### src/rtl/ins_fetch_pipe_pkg.sv
// Shared fetch-stage constants and PC helpers.
package ifetch_pkg;

  localparam logic [5:0] OP_J   = 6'b000010;
  localparam logic [5:0] OP_JAL = 6'b000011;  // reserved, not handled by fetch

  // Sequential next PC; wraps naturally at the top of the address space.
  function automatic logic [31:0] pc_plus4(input logic [31:0] pc);
    return pc + 32'd4;
  endfunction

  // J-format target: region bits from the delay-free pc4, word index from the instruction.
  function automatic logic [31:0] jump_target(input logic [31:0] pc4, input logic [31:0] instr);
    return {pc4[31:28], instr[25:0], 2'b00};
  endfunction

endpackage

### src/rtl/ins_fetch_pipe_if.sv
// Fetch-stage bus: execute redirect, instruction memory port, decode handshake.
interface ins_fetch_pipe_if #(parameter int ADDR_W = 32);
  logic              redirect;
  logic [ADDR_W-1:0] redirect_pc;
  logic              imem_req;
  logic [ADDR_W-3:0] imem_addr;
  logic [31:0]       imem_rdata;
  logic              if_valid;
  logic              if_ready;
  logic [31:0]       if_instr;
  logic [ADDR_W-1:0] if_pc;
  logic [ADDR_W-1:0] if_pc4;

  modport master (
    input  redirect, redirect_pc, imem_rdata, if_ready,
    output imem_req, imem_addr, if_valid, if_instr, if_pc, if_pc4
  );

  modport slave (
    output redirect, redirect_pc, imem_rdata, if_ready,
    input  imem_req, imem_addr, if_valid, if_instr, if_pc, if_pc4
  );
endinterface

### src/rtl/ins_fetch_pipe_fifo.sv
// Shift-register FIFO: entry 0 is always the head, so the head is a plain register.
module ifetch_fifo #(
  parameter int WIDTH = 64,
  parameter int DEPTH = 4
) (
  input  logic                         clk,
  input  logic                         reset,
  input  logic                         push,
  input  logic [WIDTH-1:0]             din,
  input  logic                         pop,
  input  logic                         clear,
  output logic [$clog2(DEPTH+1)-1:0]   count,
  output logic                         valid,
  output logic [WIDTH-1:0]             head
);
  localparam int CW = $clog2(DEPTH+1);

  logic [DEPTH-1:0][WIDTH-1:0] mem;
  logic                        pop_ok;
  logic [CW-1:0]               wr_idx;

  assign pop_ok = pop && (count != '0);
  // After a same-cycle pop everything slides down one slot, so the write lands one lower.
  assign wr_idx = count - CW'(pop_ok);
  assign valid  = (count != '0);
  assign head   = mem[0];

  // Storage shift/write and occupancy; clear only drops occupancy.
  always_ff @(posedge clk or negedge reset) begin
    if (!reset) begin
      count <= '0;
      mem   <= '0;
    end else if (clear) begin
      count <= '0;
    end else begin
      if (pop_ok)
        for (int i = 0; i < DEPTH-1; i++) mem[i] <= mem[i+1];
      for (int i = 0; i < DEPTH; i++)
        if (push && (wr_idx == CW'(i))) mem[i] <= din;
      count <= count + CW'(push) - CW'(pop_ok);
    end
  end
endmodule

### src/rtl/ins_fetch_pipe.sv
// Decoupled instruction fetch: PC sequencing, epoch-tagged 1-cycle memory reads,
// credit-limited FIFO toward decode, external redirect and early J redirect.
module ins_fetch_pipe
  import ifetch_pkg::*;
#(
  parameter int                ADDR_W     = 32,
  parameter int                DEPTH      = 4,
  parameter logic [ADDR_W-1:0] RESET_PC   = '0,
  parameter bit                EARLY_JUMP = 1'b1
) (
  input  logic             clk,
  input  logic             reset,
  ins_fetch_pipe_if.master bus
);
  localparam int CW = $clog2(DEPTH+1);
  localparam int FW = 32 + ADDR_W;

  logic [ADDR_W-1:0] pc, req_pc, jmp_pc, head_pc;
  logic              epoch, req_epoch, inflight;
  logic              rsp_ok, take_j, issue, fifo_valid;
  logic [CW-1:0]     count;
  logic [FW-1:0]     head;
  logic [31:0]       head_instr;

  // A response is kept only if its epoch is current and no redirect flushes it this cycle.
  assign rsp_ok = inflight && (req_epoch == epoch) && !bus.redirect;
  assign take_j = EARLY_JUMP && rsp_ok && (bus.imem_rdata[31:26] == OP_J);
  // Credits count the response still in flight; a pop frees its slot only next cycle.
  assign issue  = reset && !bus.redirect && !take_j &&
                  ((32'(count) + 32'(inflight)) < DEPTH);
  assign jmp_pc = ADDR_W'(jump_target(pc_plus4(32'(req_pc)), bus.imem_rdata));

  assign bus.imem_req  = issue;
  assign bus.imem_addr = pc[ADDR_W-1:2];

  ifetch_fifo #(.WIDTH(FW), .DEPTH(DEPTH)) u_fifo (
    .clk   (clk),
    .reset (reset),
    .push  (rsp_ok),
    .din   ({bus.imem_rdata, req_pc}),
    .pop   (bus.if_valid && bus.if_ready && !bus.redirect),
    .clear (bus.redirect),
    .count (count),
    .valid (fifo_valid),
    .head  (head)
  );

  assign {head_instr, head_pc} = head;
  assign bus.if_valid = fifo_valid;
  assign bus.if_instr = head_instr;
  assign bus.if_pc    = head_pc;
  assign bus.if_pc4   = fifo_valid ? ADDR_W'(pc_plus4(32'(head_pc))) : '0;

  // PC/epoch update: redirect beats early jump beats sequential advance.
  always_ff @(posedge clk or negedge reset) begin
    if (!reset) begin
      pc        <= RESET_PC;
      epoch     <= 1'b0;
      inflight  <= 1'b0;
      req_pc    <= '0;
      req_epoch <= 1'b0;
    end else begin
      inflight <= issue;
      if (issue) begin
        req_pc    <= pc;
        req_epoch <= epoch;
      end
      if (bus.redirect) begin
        pc    <= bus.redirect_pc & ~ADDR_W'(3);
        epoch <= ~epoch;
      end else if (take_j) begin
        pc    <= jmp_pc;
        epoch <= ~epoch;
      end else if (issue) begin
        pc    <= ADDR_W'(pc_plus4(32'(pc)));
      end
    end
  end
endmodule
### src/flat_wrapper.sv
// flat-port wrapper written by rule: the top's interface ports become plain ports
module ins_fetch_pipe_flat import ifetch_pkg::*;
#(
  parameter int                ADDR_W     = 32,
  parameter int                DEPTH      = 4,
  parameter logic [ADDR_W-1:0] RESET_PC   = '0,
  parameter bit                EARLY_JUMP = 1'b1
)
  (clk, reset, bus_redirect, bus_redirect_pc, bus_imem_rdata, bus_if_ready, bus_imem_req, bus_imem_addr, bus_if_valid, bus_if_instr, bus_if_pc, bus_if_pc4);
  ins_fetch_pipe_if #(.ADDR_W(ADDR_W)) bus_i ();
  input  logic clk;
  input  logic reset;
  input wire logic [$bits(bus_i.redirect)-1:0] bus_redirect;
  input wire logic [$bits(bus_i.redirect_pc)-1:0] bus_redirect_pc;
  input wire logic [$bits(bus_i.imem_rdata)-1:0] bus_imem_rdata;
  input wire logic [$bits(bus_i.if_ready)-1:0] bus_if_ready;
  output wire logic [$bits(bus_i.imem_req)-1:0] bus_imem_req;
  output wire logic [$bits(bus_i.imem_addr)-1:0] bus_imem_addr;
  output wire logic [$bits(bus_i.if_valid)-1:0] bus_if_valid;
  output wire logic [$bits(bus_i.if_instr)-1:0] bus_if_instr;
  output wire logic [$bits(bus_i.if_pc)-1:0] bus_if_pc;
  output wire logic [$bits(bus_i.if_pc4)-1:0] bus_if_pc4;
  assign bus_i.redirect = bus_redirect;
  assign bus_i.redirect_pc = bus_redirect_pc;
  assign bus_i.imem_rdata = bus_imem_rdata;
  assign bus_i.if_ready = bus_if_ready;
  assign bus_imem_req = bus_i.imem_req;
  assign bus_imem_addr = bus_i.imem_addr;
  assign bus_if_valid = bus_i.if_valid;
  assign bus_if_instr = bus_i.if_instr;
  assign bus_if_pc = bus_i.if_pc;
  assign bus_if_pc4 = bus_i.if_pc4;
  ins_fetch_pipe #(.ADDR_W(ADDR_W), .DEPTH(DEPTH), .RESET_PC(RESET_PC), .EARLY_JUMP(EARLY_JUMP)) u_core (.clk(clk), .reset(reset), .bus(bus_i));
endmodule
### config.mk
export PLATFORM = ihp-sg13g2
export DESIGN_NAME = ins_fetch_pipe_flat
export DESIGN_NICKNAME = d
export VERILOG_FILES = /design/src/rtl/ins_fetch_pipe_pkg.sv /design/src/rtl/ins_fetch_pipe_if.sv /design/src/rtl/ins_fetch_pipe_fifo.sv /design/src/rtl/ins_fetch_pipe.sv /design/src/flat_wrapper.sv
export SDC_FILE = /design/constraint.sdc
export NUM_CORES = 1
export LEC_CHECK = 0
export BUFFER_PORTS_ARGS = -buffer_cell sg13g2_buf_2
export CORE_AREA = 20 20 256 259
export DETAILED_ROUTE_END_ITERATION = 10
export DIE_AREA = 0 0 276 279
export GPL_ROUTABILITY_DRIVEN = 0
export PLACE_DENSITY = 0.87
export SKIP_CTS_REPAIR_TIMING = 1
export SLEW_MARGIN = 0
export SYNTH_ARGS = -nofsm -noshare
export SYNTH_HDL_FRONTEND = slang
export SYNTH_SLANG_ARGS = --single-unit
### constraint.sdc
create_clock -name clk -period 1.4 [get_ports clk]
set_input_delay 0.14 -clock clk [delete_from_list [all_inputs] [get_ports clk]]
set_output_delay 0.14 -clock clk [all_outputs]
set_load 0.03 [all_outputs]
Word level (Yosys, flattened, before mapping)
Cells that the tools add are included.

word-level totals
  bits of input ports = 68
  bits in registers = 326

operators by class
  $add $sub $neg = 7
  equality and inequality tests = 5
  bitwise operators = 2
  magnitude comparators = 1
  multiplexer cells = 11
  reductions and logical operators = 26

operators with widths
  cell                                                                           count
  192-bit two-way mux                                                            1
  64-bit two-way mux                                                             3
  32-bit two-way mux                                                             4
  32-bit by 3-bit adder with 32-bit output, second input constant                3
  32-bit by 3-bit less-than comparator with 1-bit output, second input constant  1
  1-bit logical AND                                                              13
  2-bit AND reduction                                                            4
  2-bit nonzero test                                                             4
  3-bit by 2-bit equality test with 1-bit output, second input constant          2
  6-bit by 2-bit equality test with 1-bit output, second input constant          1
  3-bit nonzero test                                                             2
  3-bit by 1-bit subtractor with 3-bit output                                    2
  3-bit by 1-bit adder with 4-bit output                                         1
  3-bit by 1-bit adder with 3-bit output                                         1
  3-bit by 1-bit equality test with 1-bit output, second input constant          1
  3-bit zero test                                                                1
  3-bit two-way mux                                                              1
  1-bit zero test                                                                2
  1-bit two-way mux                                                              2
  1-bit inverter                                                                 2
  1-bit equality test                                                            1

Longest topological paths before layout
Gate-level depths: netlist of the first run.

  word-level depth = 10
  gate-level depth with buffers = 10
  depth with buffers taken out = 6

By module
A second synthesis of the first run with hierarchy kept.

second synthesis, totals
  cell total of the unflattened synthesis = 1608
  area total of the unflattened synthesis = 31757.1 um2

modules (own cells, without submodules)
  module          instances  cells each  sequential area each (um2)  area each (um2)
  ifetch_fifo     1          1110        12688.1                     24029.9
  ins_fetch_pipe  1          498         3086.3                      7727.2

Worst setup path after synthesis of the first run
Ideal clock, no wire load.

  path kind = register to register
  start point = reg u_core.pc[4]
  end point = reg u_core.pc[22]
  arrival time = 1.441 ns
  cell stages (with the launch flop) = 10
  clock period less this slack = 1.567 ns
  setup slack = -0.167 ns
  cell sequence = dfrbpq_1 > buf_8 > nand4_1 > buf_2 > nor4_2 > and3_1 > buf_2 > and4_1 > xnor2_1 > o21ai_1

between the ends
  cells in the longest elaborated chain, start to end = 4

RTL lines
  element                                   line                     text
  start, declared                           ins_fetch_pipe.sv:18     logic [ADDR_W-1:0] pc, req_pc, jmp_pc, head_pc;
  start signal, assigned                    ins_fetch_pipe.sv:69     pc <= bus.redirect_pc & ~ADDR_W'(3);
  start signal, assigned                    ins_fetch_pipe.sv:72     pc <= jmp_pc;
  start signal, assigned                    ins_fetch_pipe.sv:75     pc <= ADDR_W'(pc_plus4(32'(pc)));
  32-bit by 3-bit adder with 32-bit output  ins_fetch_pipe_pkg.sv:9  return pc + 32'd4;
  32-bit two-way mux                        ins_fetch_pipe.sv:74     end else if (issue) begin
  32-bit two-way mux                        ins_fetch_pipe.sv:71     end else if (take_j) begin
  32-bit two-way mux                        ins_fetch_pipe.sv:68     if (bus.redirect) begin

No other way between the ends. The select of a mux whose other input is x is not followed.
A chain may end at the register's enable or synchronous reset.

Final worst setup path of the first run
  start point = reg u_core.u_fifo.mem, in the netlist u_core.u_fifo.head[2]
  end point = out bus_if_pc4[31]

between the ends
  cells in the longest elaborated chain, start to end = 2

RTL lines
  element                                   line                       text
  start, declared                           ins_fetch_pipe_fifo.sv:18  logic [DEPTH-1:0][WIDTH-1:0] mem;
  start signal, assigned by index           ins_fetch_pipe_fifo.sv:39  if (push && (wr_idx == CW'(i))) mem[i] <= din;
  32-bit by 3-bit adder with 32-bit output  ins_fetch_pipe_pkg.sv:9
  32-bit two-way mux                        ins_fetch_pipe.sv:52       assign bus.if_pc4 = fifo_valid ? ADDR_W'(pc_plus4(32'(head_pc))) : '0;
  end, declared                             flat_wrapper.sv:22         output wire logic [$bits(bus_i.if_pc4)-1:0] bus_if_pc4;

No other way between the ends.

==> metrics.txt, run 1 <==
outcome=finished, violations left; violations in the final reports=negative setup slack; DRT antenna net count=0; Syn-to-layout area delta=25.5%; Slew Limit Fails=0; sequential cell area fraction in the yosys report=0.527; power density normalized to cell area=863 mW/mm^2; Inserted Clock Buffers=49; Design Power=31.6 mW; vias in the first global route=12467; Critical Path Most Common Cell=sg13g2_nand4_1; data arrival at the endpoint of the critical path=1.60 ns; number of DRC violations after detailed-routing iteration 0=866; total length of routed wires=66.8 mm; count of port buffers added during placement=189; Post-Synthesis Cells=1489; critical path type=reg2out; CTS Sinks=314; Leak=1520 nW; wire length of the first global-routing pass=91.2 mm; clock insertion delay at the later pin of the skew report=0.31 ns; final worst setup slack=-0.345 ns; max frequency=0.573 GHz; Fin Clk Skew=0.0105 ns; transition time at the pin with the least slew margin=0.308 ns; area fraction in compound gates after synthesis=0.0712; clock root cell=sg13g2_buf_8; delay of the slowest critical-path stage=0.29 ns; average wire per cell in the routed design=35.3 um; crit share post-route=1.25; clock-pin slew on the worst setup and hold paths=0.03 ns; dominant combinational cell family by area after synthesis=multiplexers; multiplexer share of the synthesized area=0.215; critical path peak fanout=4; number of max-cap violations=0; number of max-fanout violations in the final report=0; Residual DRC=0; VDD IR-drop max=14.8 mV; die height=279 um; Worst EP required=1.26 ns; Distinct cells, synth=32; post-synthesis share of cell area spent on xor and xnor gates=0.0264; clock tree from TritonCTS=built; crit start category=flop; core occupancy in the finished layout=0.663; final hold violation count=0; post-synth design cell area=0.0292 mm^2; via total after detailed routing=12796; Core Region=0.0552 mm^2; Setup violations, final=128; remaining global-route overflow=0; number of standard cells in the layout, taps in and fillers out=1896; well-tap cell count=0; most used flip-flop cell after synthesis=sg13g2_dfrbpq_1; commonest non-fill, non-tap cells in the layout=345 x sg13g2_mux2_1, 300 x sg13g2_dfrbpq_1, 235 x sg13g2_buf_2; tightest slew margin relative to the limit=0.877; simple-gate share of the synthesized area=0.102; initial antenna violation count=0; pin count of the biggest net entering global routing=9; FILL cells=2269; via-per-instance ratio=6.75; clock tree buffer depth=3; synthesized area divided by synthesized cell count=19.6 um^2; effective utilization at floorplan=0.528; post-detailed-placement half-perimeter wirelength=47.4 mm; worst hold margin=0.0372 ns; drt pass-1 iters=5; Sequential Area=0.0154 mm^2; proportion of layout cells with a drive suffix above 1=0.267; Horiz. Die Dim=276 um; summed negative setup slack over all endpoints=-8.96 ns; n_diodes=0; row count=62; Buf+Inv Stages, Crit Path=1; cell family contributing the most delay on the critical path=simple AND/OR/NAND/NOR gates; slowest cell on the critical path=sg13g2_or4_1; unrepaired setup endpoints after global routing=true; list of cells traversed by the critical path=nand4_1 > or4_1 > nor4_2 > nand4_1 > xor2_1 > nor2_2 > buf_8; category of the worst setup path capture point=primary output; most common cell after layout, fill and taps aside=sg13g2_mux2_1; Synth warnings=1; die area=0.0770 mm^2; Hold/Removal Path Class=in2reg; area of the multi-input gates=0.0125 mm^2; final net count=1965; H-tree level count=3; Yosys reg bits=314; GRT Overall Usage=0.100; I/O pin cnt=196; number of placed instances, taps included=1809; fin crit period=1.74 ns
## worst reg2reg max path, stage delays in order (launching register included)
cell	delay [ns]
sg13g2_dfrbpq_2	0.18
sg13g2_nand4_1	0.18
sg13g2_buf_4	0.13
sg13g2_nor4_2	0.24
sg13g2_buf_1	0.14
sg13g2_nand4_1	0.17
sg13g2_buf_2	0.13
sg13g2_o21ai_1	0.11
sg13g2_nand2b_1	0.10
sg13g2_o21ai_1	0.05
## area by class of cell
| class | instances | area share |
|---|---|---|
| flip-flops and latches | 314 | 0.421 |
| multi-input cells | 958 | 0.342 |
| repair buffers | 551 | 0.176 |
| clock buffers | 50 | 0.0566 |
| inverters | 19 | 0.00293 |
| tie cells | 4 | 0.000793 |
## per-stage QoR
step	setup slack [ns]	cell area, um^2
finish	-0.345	36600
global placement	-0.0550	32400
floorplan	-0.0623	29300
global route	-0.461	36600
CTS	-0.375	34400
detailed placement	-0.113	32400
## routing by layer
metal	vias up	global-route usage	routed length [um]
Metal1	6178	-	-
Metal4	12	0.00473	4160
Metal5	-	0	36
Metal2	5998	0.254	35500
Metal3	608	0.155	27100
## sequential cells by signal (all words and copies together) (netlist names)
register	count
u_core.inflight	1
u_core.u_fifo.head	62
u_core.u_fifo.count	3
u_core.req_epoch	1
u_core.pc	30
u_core.epoch	1
u_core.req_pc	30
u_core.u_fifo.mem	186
## synthesized netlist by cell type (all sizes together), types with 13 or more instances
| library cell | n | area [um^2] |
|---|---|---|
| xnor2 | 26 | 377 |
| nor3 | 14 | 134 |
| a22oi | 13 | 141 |
| nor2 | 126 | 914 |
| nor4 | 13 | 174 |
| mux2 | 345 | 6260 |
| a21oi | 155 | 1410 |
| nand2 | 37 | 269 |
| nand3 | 24 | 218 |
| nand4 | 21 | 229 |
| dfrbpq | 314 | 15400 |
| xor2 | 27 | 392 |
| buf | 197 | 1600 |
| and2 | 66 | 599 |
| o21ai | 41 | 372 |
| inv | 19 | 103 |
## report_power, final
part	internal (mW)	switching [mW]
clock	4.71	2.56
sequential	15.7	1.08
combinational	3.53	3.93
total	24.0	7.57
## final timing paths
| check | from | end | slack (ns) | depth (start not counted) |
|---|---|---|---|---|
| min | bus_redirect_pc[2] | u_core.pc[2] | 0.04 | 3 |
| min reg2reg | u_core.epoch | u_core.epoch | 0.31 | 1 |
| min in group asynchronous | reset | u_core.u_fifo.head[50] | 0.28 | 3 |
| max in group asynchronous | reset | u_core.u_fifo.mem[236] | 0.42 | 6 |
| max | u_core.u_fifo.head[2] | bus_if_pc4[31] | -0.34 | 7 |
| max reg2reg | u_core.pc[3] | u_core.pc[26] | -0.16 | 9 |
## logic make-up after synthesis
group / count (synthesis)
AND/OR/NAND/NOR: 340
AO/OA/AOI/OAI: 220
buffers and inverters: 216
XOR/XNOR: 53
flip-flops: 314
other: 1
multiplexers: 345
No activity file was read; power rests on OpenSTA's default activity.
==> inputs of run 2 (changes only) <==
--- a/config.mk
+++ b/config.mk
@@ -7,6 +7,7 @@
 export LEC_CHECK = 0
 export BUFFER_PORTS_ARGS = -buffer_cell sg13g2_buf_2
 export CORE_AREA = 20 20 256 259
+export CTS_CLUSTER_DIAMETER = 80
 export DETAILED_ROUTE_END_ITERATION = 10
 export DIE_AREA = 0 0 276 279
 export GPL_ROUTABILITY_DRIVEN = 0
==> constraint.sdc (replaced) <==
create_clock -name clk -period 1.4 [get_ports clk]
set_input_delay 0.14 -clock clk [delete_from_list [all_inputs] [get_ports clk]]
set_output_delay 0.14 -clock clk [all_outputs]
set_load 0.005 [all_outputs]
==> metrics.txt, run 2 (synthesis gave the netlist of run 1 again) <==
outcome=finished, violations left; violations in the final reports=negative setup slack; clock-pin slew on the worst setup and hold paths=0.03 ns; vias in the first global route=12660; FILL cells=2413; final worst setup slack=-0.277 ns; Residual DRC=0; CTS Sinks=314; well-tap cell count=0; average wire per cell in the routed design=34.9 um; delay of the slowest critical-path stage=0.18 ns; number of placed instances, taps included=1825; die height=279 um; clock root cell=sg13g2_buf_8; crit start category=flop; via-per-instance ratio=6.71; Core Region=0.0552 mm^2; count of port buffers added during placement=189; area of the multi-input gates=0.0123 mm^2; tightest slew margin relative to the limit=0.874; transition time at the pin with the least slew margin=0.317 ns; via total after detailed routing=12813; list of cells traversed by the critical path=nand4_1 > buf_2 > nor4_2 > buf_4 > buf_1 > nand2_2 > nor2_2 > xnor2_1 > nor2_2 > buf_2; critical path peak fanout=8; proportion of layout cells with a drive suffix above 1=0.223; H-tree level count=3; Hold/Removal Path Class=in2reg; Fin Clk Skew=0.0112 ns; Syn-to-layout area delta=21.6%; VDD IR-drop max=20.0 mV; critical path type=reg2out; I/O pin cnt=196; Inserted Clock Buffers=49; clock tree buffer depth=3; number of flip-flops in the largest register=186; pin count of the biggest net entering global routing=9; row count=62; number of standard cells in the layout, taps in and fillers out=1909; Sequential Area=0.0154 mm^2; Slew Limit Fails=0; Setup violations, final=25; remaining global-route overflow=0; number of DRC violations after detailed-routing iteration 0=735; category of the worst setup path capture point=primary output; DRT antenna net count=0; data arrival at the endpoint of the critical path=1.54 ns; sum of Metal3 wire segment lengths after detailed routing=28.6 mm; GRT Overall Usage=0.108; wire length of the first global-routing pass=96.7 mm; clock tree from TritonCTS=built; n_diodes=0; wire length on Metal4=3.67 mm; cell family contributing the most delay on the critical path=simple AND/OR/NAND/NOR gates; final net count=1977; total length of routed wires=66.7 mm; die area=0.0770 mm^2; Worst EP required=1.26 ns; final hold violation count=0; initial antenna violation count=0; post-detailed-placement half-perimeter wirelength=50.6 mm; largest register by flop count=u_core.u_fifo.mem; Metal2 wire length=34.4 mm; unrepaired setup endpoints after global routing=true; number of max-fanout violations in the final report=0; slowest cell on the critical path=sg13g2_dfrbpq_1; power density normalized to cell area=847 mW/mm^2; Buf+Inv Stages, Crit Path=4; most common cell after layout, fill and taps aside=sg13g2_mux2_1; number of max-cap violations=0; max frequency=0.596 GHz; Horiz. Die Dim=276 um; crit share post-route=1.20; fin crit period=1.68 ns; clock insertion delay at the later pin of the skew report=0.31 ns; Leak=1550 nW; startpoint of the lowest-slack hold path=bus_redirect_pc[10]; effective utilization at floorplan=0.528; commonest non-fill, non-tap cells in the layout=345 x sg13g2_mux2_1, 305 x sg13g2_dfrbpq_1, 242 x sg13g2_buf_2; worst flop-to-flop path startpoint=u_core.pc[9]; drt pass-1 iters=5; timing startpoint of the critical path=u_core.u_fifo.head[2]; core occupancy in the finished layout=0.642
[run 2: changes by cell type in the layout (fill, tap and decap cells not counted), moves of 2 or more]
cell,before,now
sg13g2_a21oi_1,132,149
sg13g2_a21oi_2,23,6
sg13g2_buf_1,216,237
sg13g2_buf_16,71,42
sg13g2_buf_2,235,242
sg13g2_buf_4,29,36
sg13g2_buf_8,50,55
sg13g2_dfrbpq_1,300,305
sg13g2_dfrbpq_2,14,9
sg13g2_inv_1,17,19
sg13g2_nand2_1,28,31
sg13g2_nand2_2,9,6
sg13g2_nor2_1,70,115
sg13g2_nor2_2,56,11
[run 2: power by group]
group	switching, mW	internal, mW
clock	2.57	4.71
combinational	2.79	3.20
sequential	1.02	15.7
[run 2: per-layer routing]
| layer | up-vias | share of wire | global-route usage |
|---|---|---|---|
| Metal4 | 12 | 0.055 | 0.00665 |
| Metal2 | 6088 | 0.52 | 0.271 |
| Metal1 | 6215 | - | - |
| Metal3 | 498 | 0.43 | 0.166 |
| Metal5 | - | 0.0013 | 0 |
[run 2: final timing paths]
kind	end	slack, ns	depth (start not counted)
min	u_core.pc[10]	0.03	2
min in group asynchronous	u_core.pc[11]	0.26	3
max in group asynchronous	u_core.u_fifo.mem[200]	0.25	6
max	bus_if_pc4[24]	-0.28	10
max reg2reg	u_core.pc[31]	-0.05	8
min reg2reg	u_core.u_fifo.mem[241]	0.32	1
[run 2: cell type report]
type	instances	share of cell area
Sequential cell	314	0.434
Multi-Input combinational cell	958	0.346
Timing Repair Buffer	563	0.157
Clock buffer	50	0.0584
Inverter	19	0.00297
Tie cell	4	0.000819
Clock inverter	1	0.000154
[run 2: metrics by stage]
stage	setup slack, ns	instance area (um^2)	hold WS, ns	TNS (ns)	power, mW
after floorplan	0.00320	29200	0.237	0	20.1
after detailed placement	-0.268	32700	0.311	-22.04	22.5
final	-0.277	35500	0.0255	-4.07	30.0
after CTS	-0.418	34800	0.00877	-13.98	29.8
after global placement	-0.167	32700	0.308	-8.77	22.2
after global routing	-0.388	35500	0.00254	-7.57	31.0
==> inputs of run 3 (changes only) <==
--- a/config.mk
+++ b/config.mk
@@ -6,14 +6,15 @@
 export NUM_CORES = 1
 export LEC_CHECK = 0
 export BUFFER_PORTS_ARGS = -buffer_cell sg13g2_buf_2
-export CORE_AREA = 20 20 256 259
+export CORE_AREA = 20 20 205 345
 export CTS_CLUSTER_DIAMETER = 80
 export DETAILED_ROUTE_END_ITERATION = 10
-export DIE_AREA = 0 0 276 279
+export DIE_AREA = 0 0 225 365
 export GPL_ROUTABILITY_DRIVEN = 0
 export PLACE_DENSITY = 0.87
 export SKIP_CTS_REPAIR_TIMING = 1
 export SLEW_MARGIN = 0
 export SYNTH_ARGS = -nofsm -noshare
 export SYNTH_HDL_FRONTEND = slang
+export SYNTH_HIERARCHICAL = 1
 export SYNTH_SLANG_ARGS = --single-unit
==> constraint.sdc (replaced) <==
create_clock -name clk -period 1.4 [get_ports clk]
set_input_delay 0.14 -clock clk [delete_from_list [all_inputs] [get_ports clk]]
set_output_delay 0.14 -clock clk [all_outputs]
set_load 0.01 [all_outputs]
==> metrics.txt, run 3 <==
FILL cells=2220; Setup violations, final=257; tightest slew margin relative to the limit=0.890; well-tap cell count=0; Post-Synthesis Cells=1608; row count=85; final net count=2190; most common cell after layout, fill and taps aside=sg13g2_mux2_1; Yosys top cell area share=0.497; pin count of the biggest net entering global routing=9; transition time at the pin with the least slew margin=0.276 ns; post-synthesis share of cell area spent on xor and xnor gates=0.0238; Design Power=32.4 mW; category of the worst setup path capture point=primary output; GRT Overall Usage=0.119; Horiz. Die Dim=225 um; critical path type=reg2out; critical path peak fanout=8; number of DRC violations after detailed-routing iteration 0=1920; violations in the final reports=negative setup slack; most used flip-flop cell after synthesis=sg13g2_dfrbpq_1; Leak=1570 nW; Distinct cells, synth=35; total length of routed wires=90.0 mm; via-per-instance ratio=7.71; data arrival at the endpoint of the critical path=1.61 ns; die area=0.0821 mm^2; number of max-fanout violations in the final report=0; count of port buffers added during placement=193; Core Region=0.0594 mm^2; Fin Clk Skew=0.00799 ns; DRT antenna net count=0; remaining global-route overflow=0; Yosys reg bits=322; drt pass-1 iters=5; sequential cell area fraction in the yosys report=0.497; VDD IR-drop max=27.8 mV; post-synth design cell area=0.0318 mm^2; crit start category=flop; average wire per cell in the routed design=42.3 um; fin crit period=1.75 ns; via total after detailed routing=16400; Hold/Removal Path Class=in2reg; commonest non-fill, non-tap cells in the layout=352 x sg13g2_mux2_1, 315 x sg13g2_dfrbpq_1, 257 x sg13g2_buf_2; top cells by area, synth=sg13g2_dfrbpq_1 50%, sg13g2_mux2_1 20%, sg13g2_a21oi_1 4.5%, sg13g2_a221oi_1 3.3%, sg13g2_and2_1 3.0%; proportion of layout cells with a drive suffix above 1=0.288; simple-gate share of the synthesized area=0.0903; n_diodes=0; outcome=finished, violations left; Synth top cells by count=353 x sg13g2_mux2_1, 322 x sg13g2_dfrbpq_1, 157 x sg13g2_a21oi_1, 122 x sg13g2_buf_1; area fraction in compound gates after synthesis=0.113; power density normalized to cell area=778 mW/mm^2; unrepaired setup endpoints after global routing=true; Slew Limit Fails=0; clock root cell=sg13g2_buf_16; die height=365 um; clock tree from TritonCTS=built; wire length of the first global-routing pass=112 mm; post-detailed-placement half-perimeter wirelength=56.9 mm; most used standard cell by instance count after synthesis=sg13g2_mux2_1; clock insertion delay at the later pin of the skew report=0.28 ns; final worst setup slack=-0.347 ns; dominant combinational cell family by area after synthesis=multiplexers; effective utilization at floorplan=0.535; cell type with the highest aggregate area in the netlist=sg13g2_dfrbpq_1; number of max-cap violations=0; multiplexer share of the synthesized area=0.202; Syn-to-layout area delta=31.1%; initial antenna violation count=0; I/O pin cnt=196; synthesized area divided by synthesized cell count=19.7 um^2; clock-pin slew on the worst setup and hold paths=0.03 ns; Inserted Clock Buffers=50; H-tree level count=3; number of flip-flops in the largest register=192; vias in the first global route=14428; max frequency=0.572 GHz; clock tree buffer depth=3; CTS Sinks=322; largest register by flop count=u_core/u_fifo/mem; Worst EP required=1.26 ns; Synth warnings=5; core occupancy in the finished layout=0.701; crit share post-route=1.25; Residual DRC=0; final hold violation count=0
## run 3: cell count changes after synthesis, moves of 8 or more
cell	previous run	this run
sg13g2_nor2_1	126	43
sg13g2_a221oi_1	9	72
sg13g2_o21ai_1	41	104
sg13g2_and2_1	66	104
sg13g2_buf_8	3	34
sg13g2_buf_1	149	122
sg13g2_dfrbpq_1	314	322
sg13g2_mux2_1	345	353
## run 3: cell families (layout without fill, tap and decap cells)
group | after synthesis | in the layout
muxes | 354 | 354
other | 1 | 8
AOI/OAI and AO/OA | 349 | 349
xor gates and xnor gates | 52 | 52
buffers and inverters | 224 | 737
and+or+nand+nor | 306 | 306
DFF | 322 | 322
## run 3: critical path: stages, from the launching register on
cell and delay [ns]:
sg13g2_dfrbpq_1 0.17, sg13g2_nand4_1 0.18, sg13g2_nor4_2 0.23, sg13g2_nand4_1 0.15, sg13g2_buf_4 0.13, sg13g2_buf_1 0.08, sg13g2_nor3_2 0.08, sg13g2_xor2_1 0.13
sg13g2_and2_1 0.10, sg13g2_buf_2 0.08
## run 3: final cells by class
type | count | area [um^2] | share of cell area
clock buffer | 58 | 2630 | 0.0632
inverter | 15 | 85.3 | 0.00205
multi-input combinational | 1061 | 14300 | 0.343
sequential | 322 | 15800 | 0.379
tie | 8 | 58.1 | 0.00139
timing repair buffer | 664 | 8770 | 0.211
## run 3: worst paths after layout
check,start,to,slack [ns],cells past startpoint
max,u_core/u_fifo/head[9],bus_if_pc4[29],-0.35,9
min,bus_redirect_pc[22],u_core/pc[22],0.06,3
max reg2reg,u_core/epoch,u_core/u_fifo/mem[77],-0.29,10
min reg2reg,u_core/u_fifo/mem[88],u_core/u_fifo/mem[88],0.28,2
max in group asynchronous,reset,u_core/u_fifo/mem[181],0.29,5
min in group asynchronous,reset,u_core/u_fifo/head[23],0.28,2
## run 3: metrics by stage
step                cell area, um^2  worst slack [ns]  std cells  TNS (ns)  hold slack, ns
floorplan                     32100           -0.0895       1615    -12.75           0.237
global placement              35300            -0.109       1991     -1.35           0.272
detailed placement            35400            -0.151       1994    -12.98           0.274
CTS                           38000            -0.410       2052    -22.90          0.0259
global route                  41600            -0.550       2128    -55.52          0.0197
finish                        41600            -0.347       2128    -39.12          0.0598
## run 3: power by group
part,switching [mW],internal (mW)
Sequential,1.02,15.3
Clock,3.01,6.02
Combinational,3.47,3.54
Total,7.50,24.9
## run 3: routing by layer
layer	track usage	routed length, um	up-vias
Metal5	0	154	-
Metal4	0.0132	12400	36
Metal3	0.160	33400	1509
Metal2	0.322	44100	7811
Metal1	-	-	7044
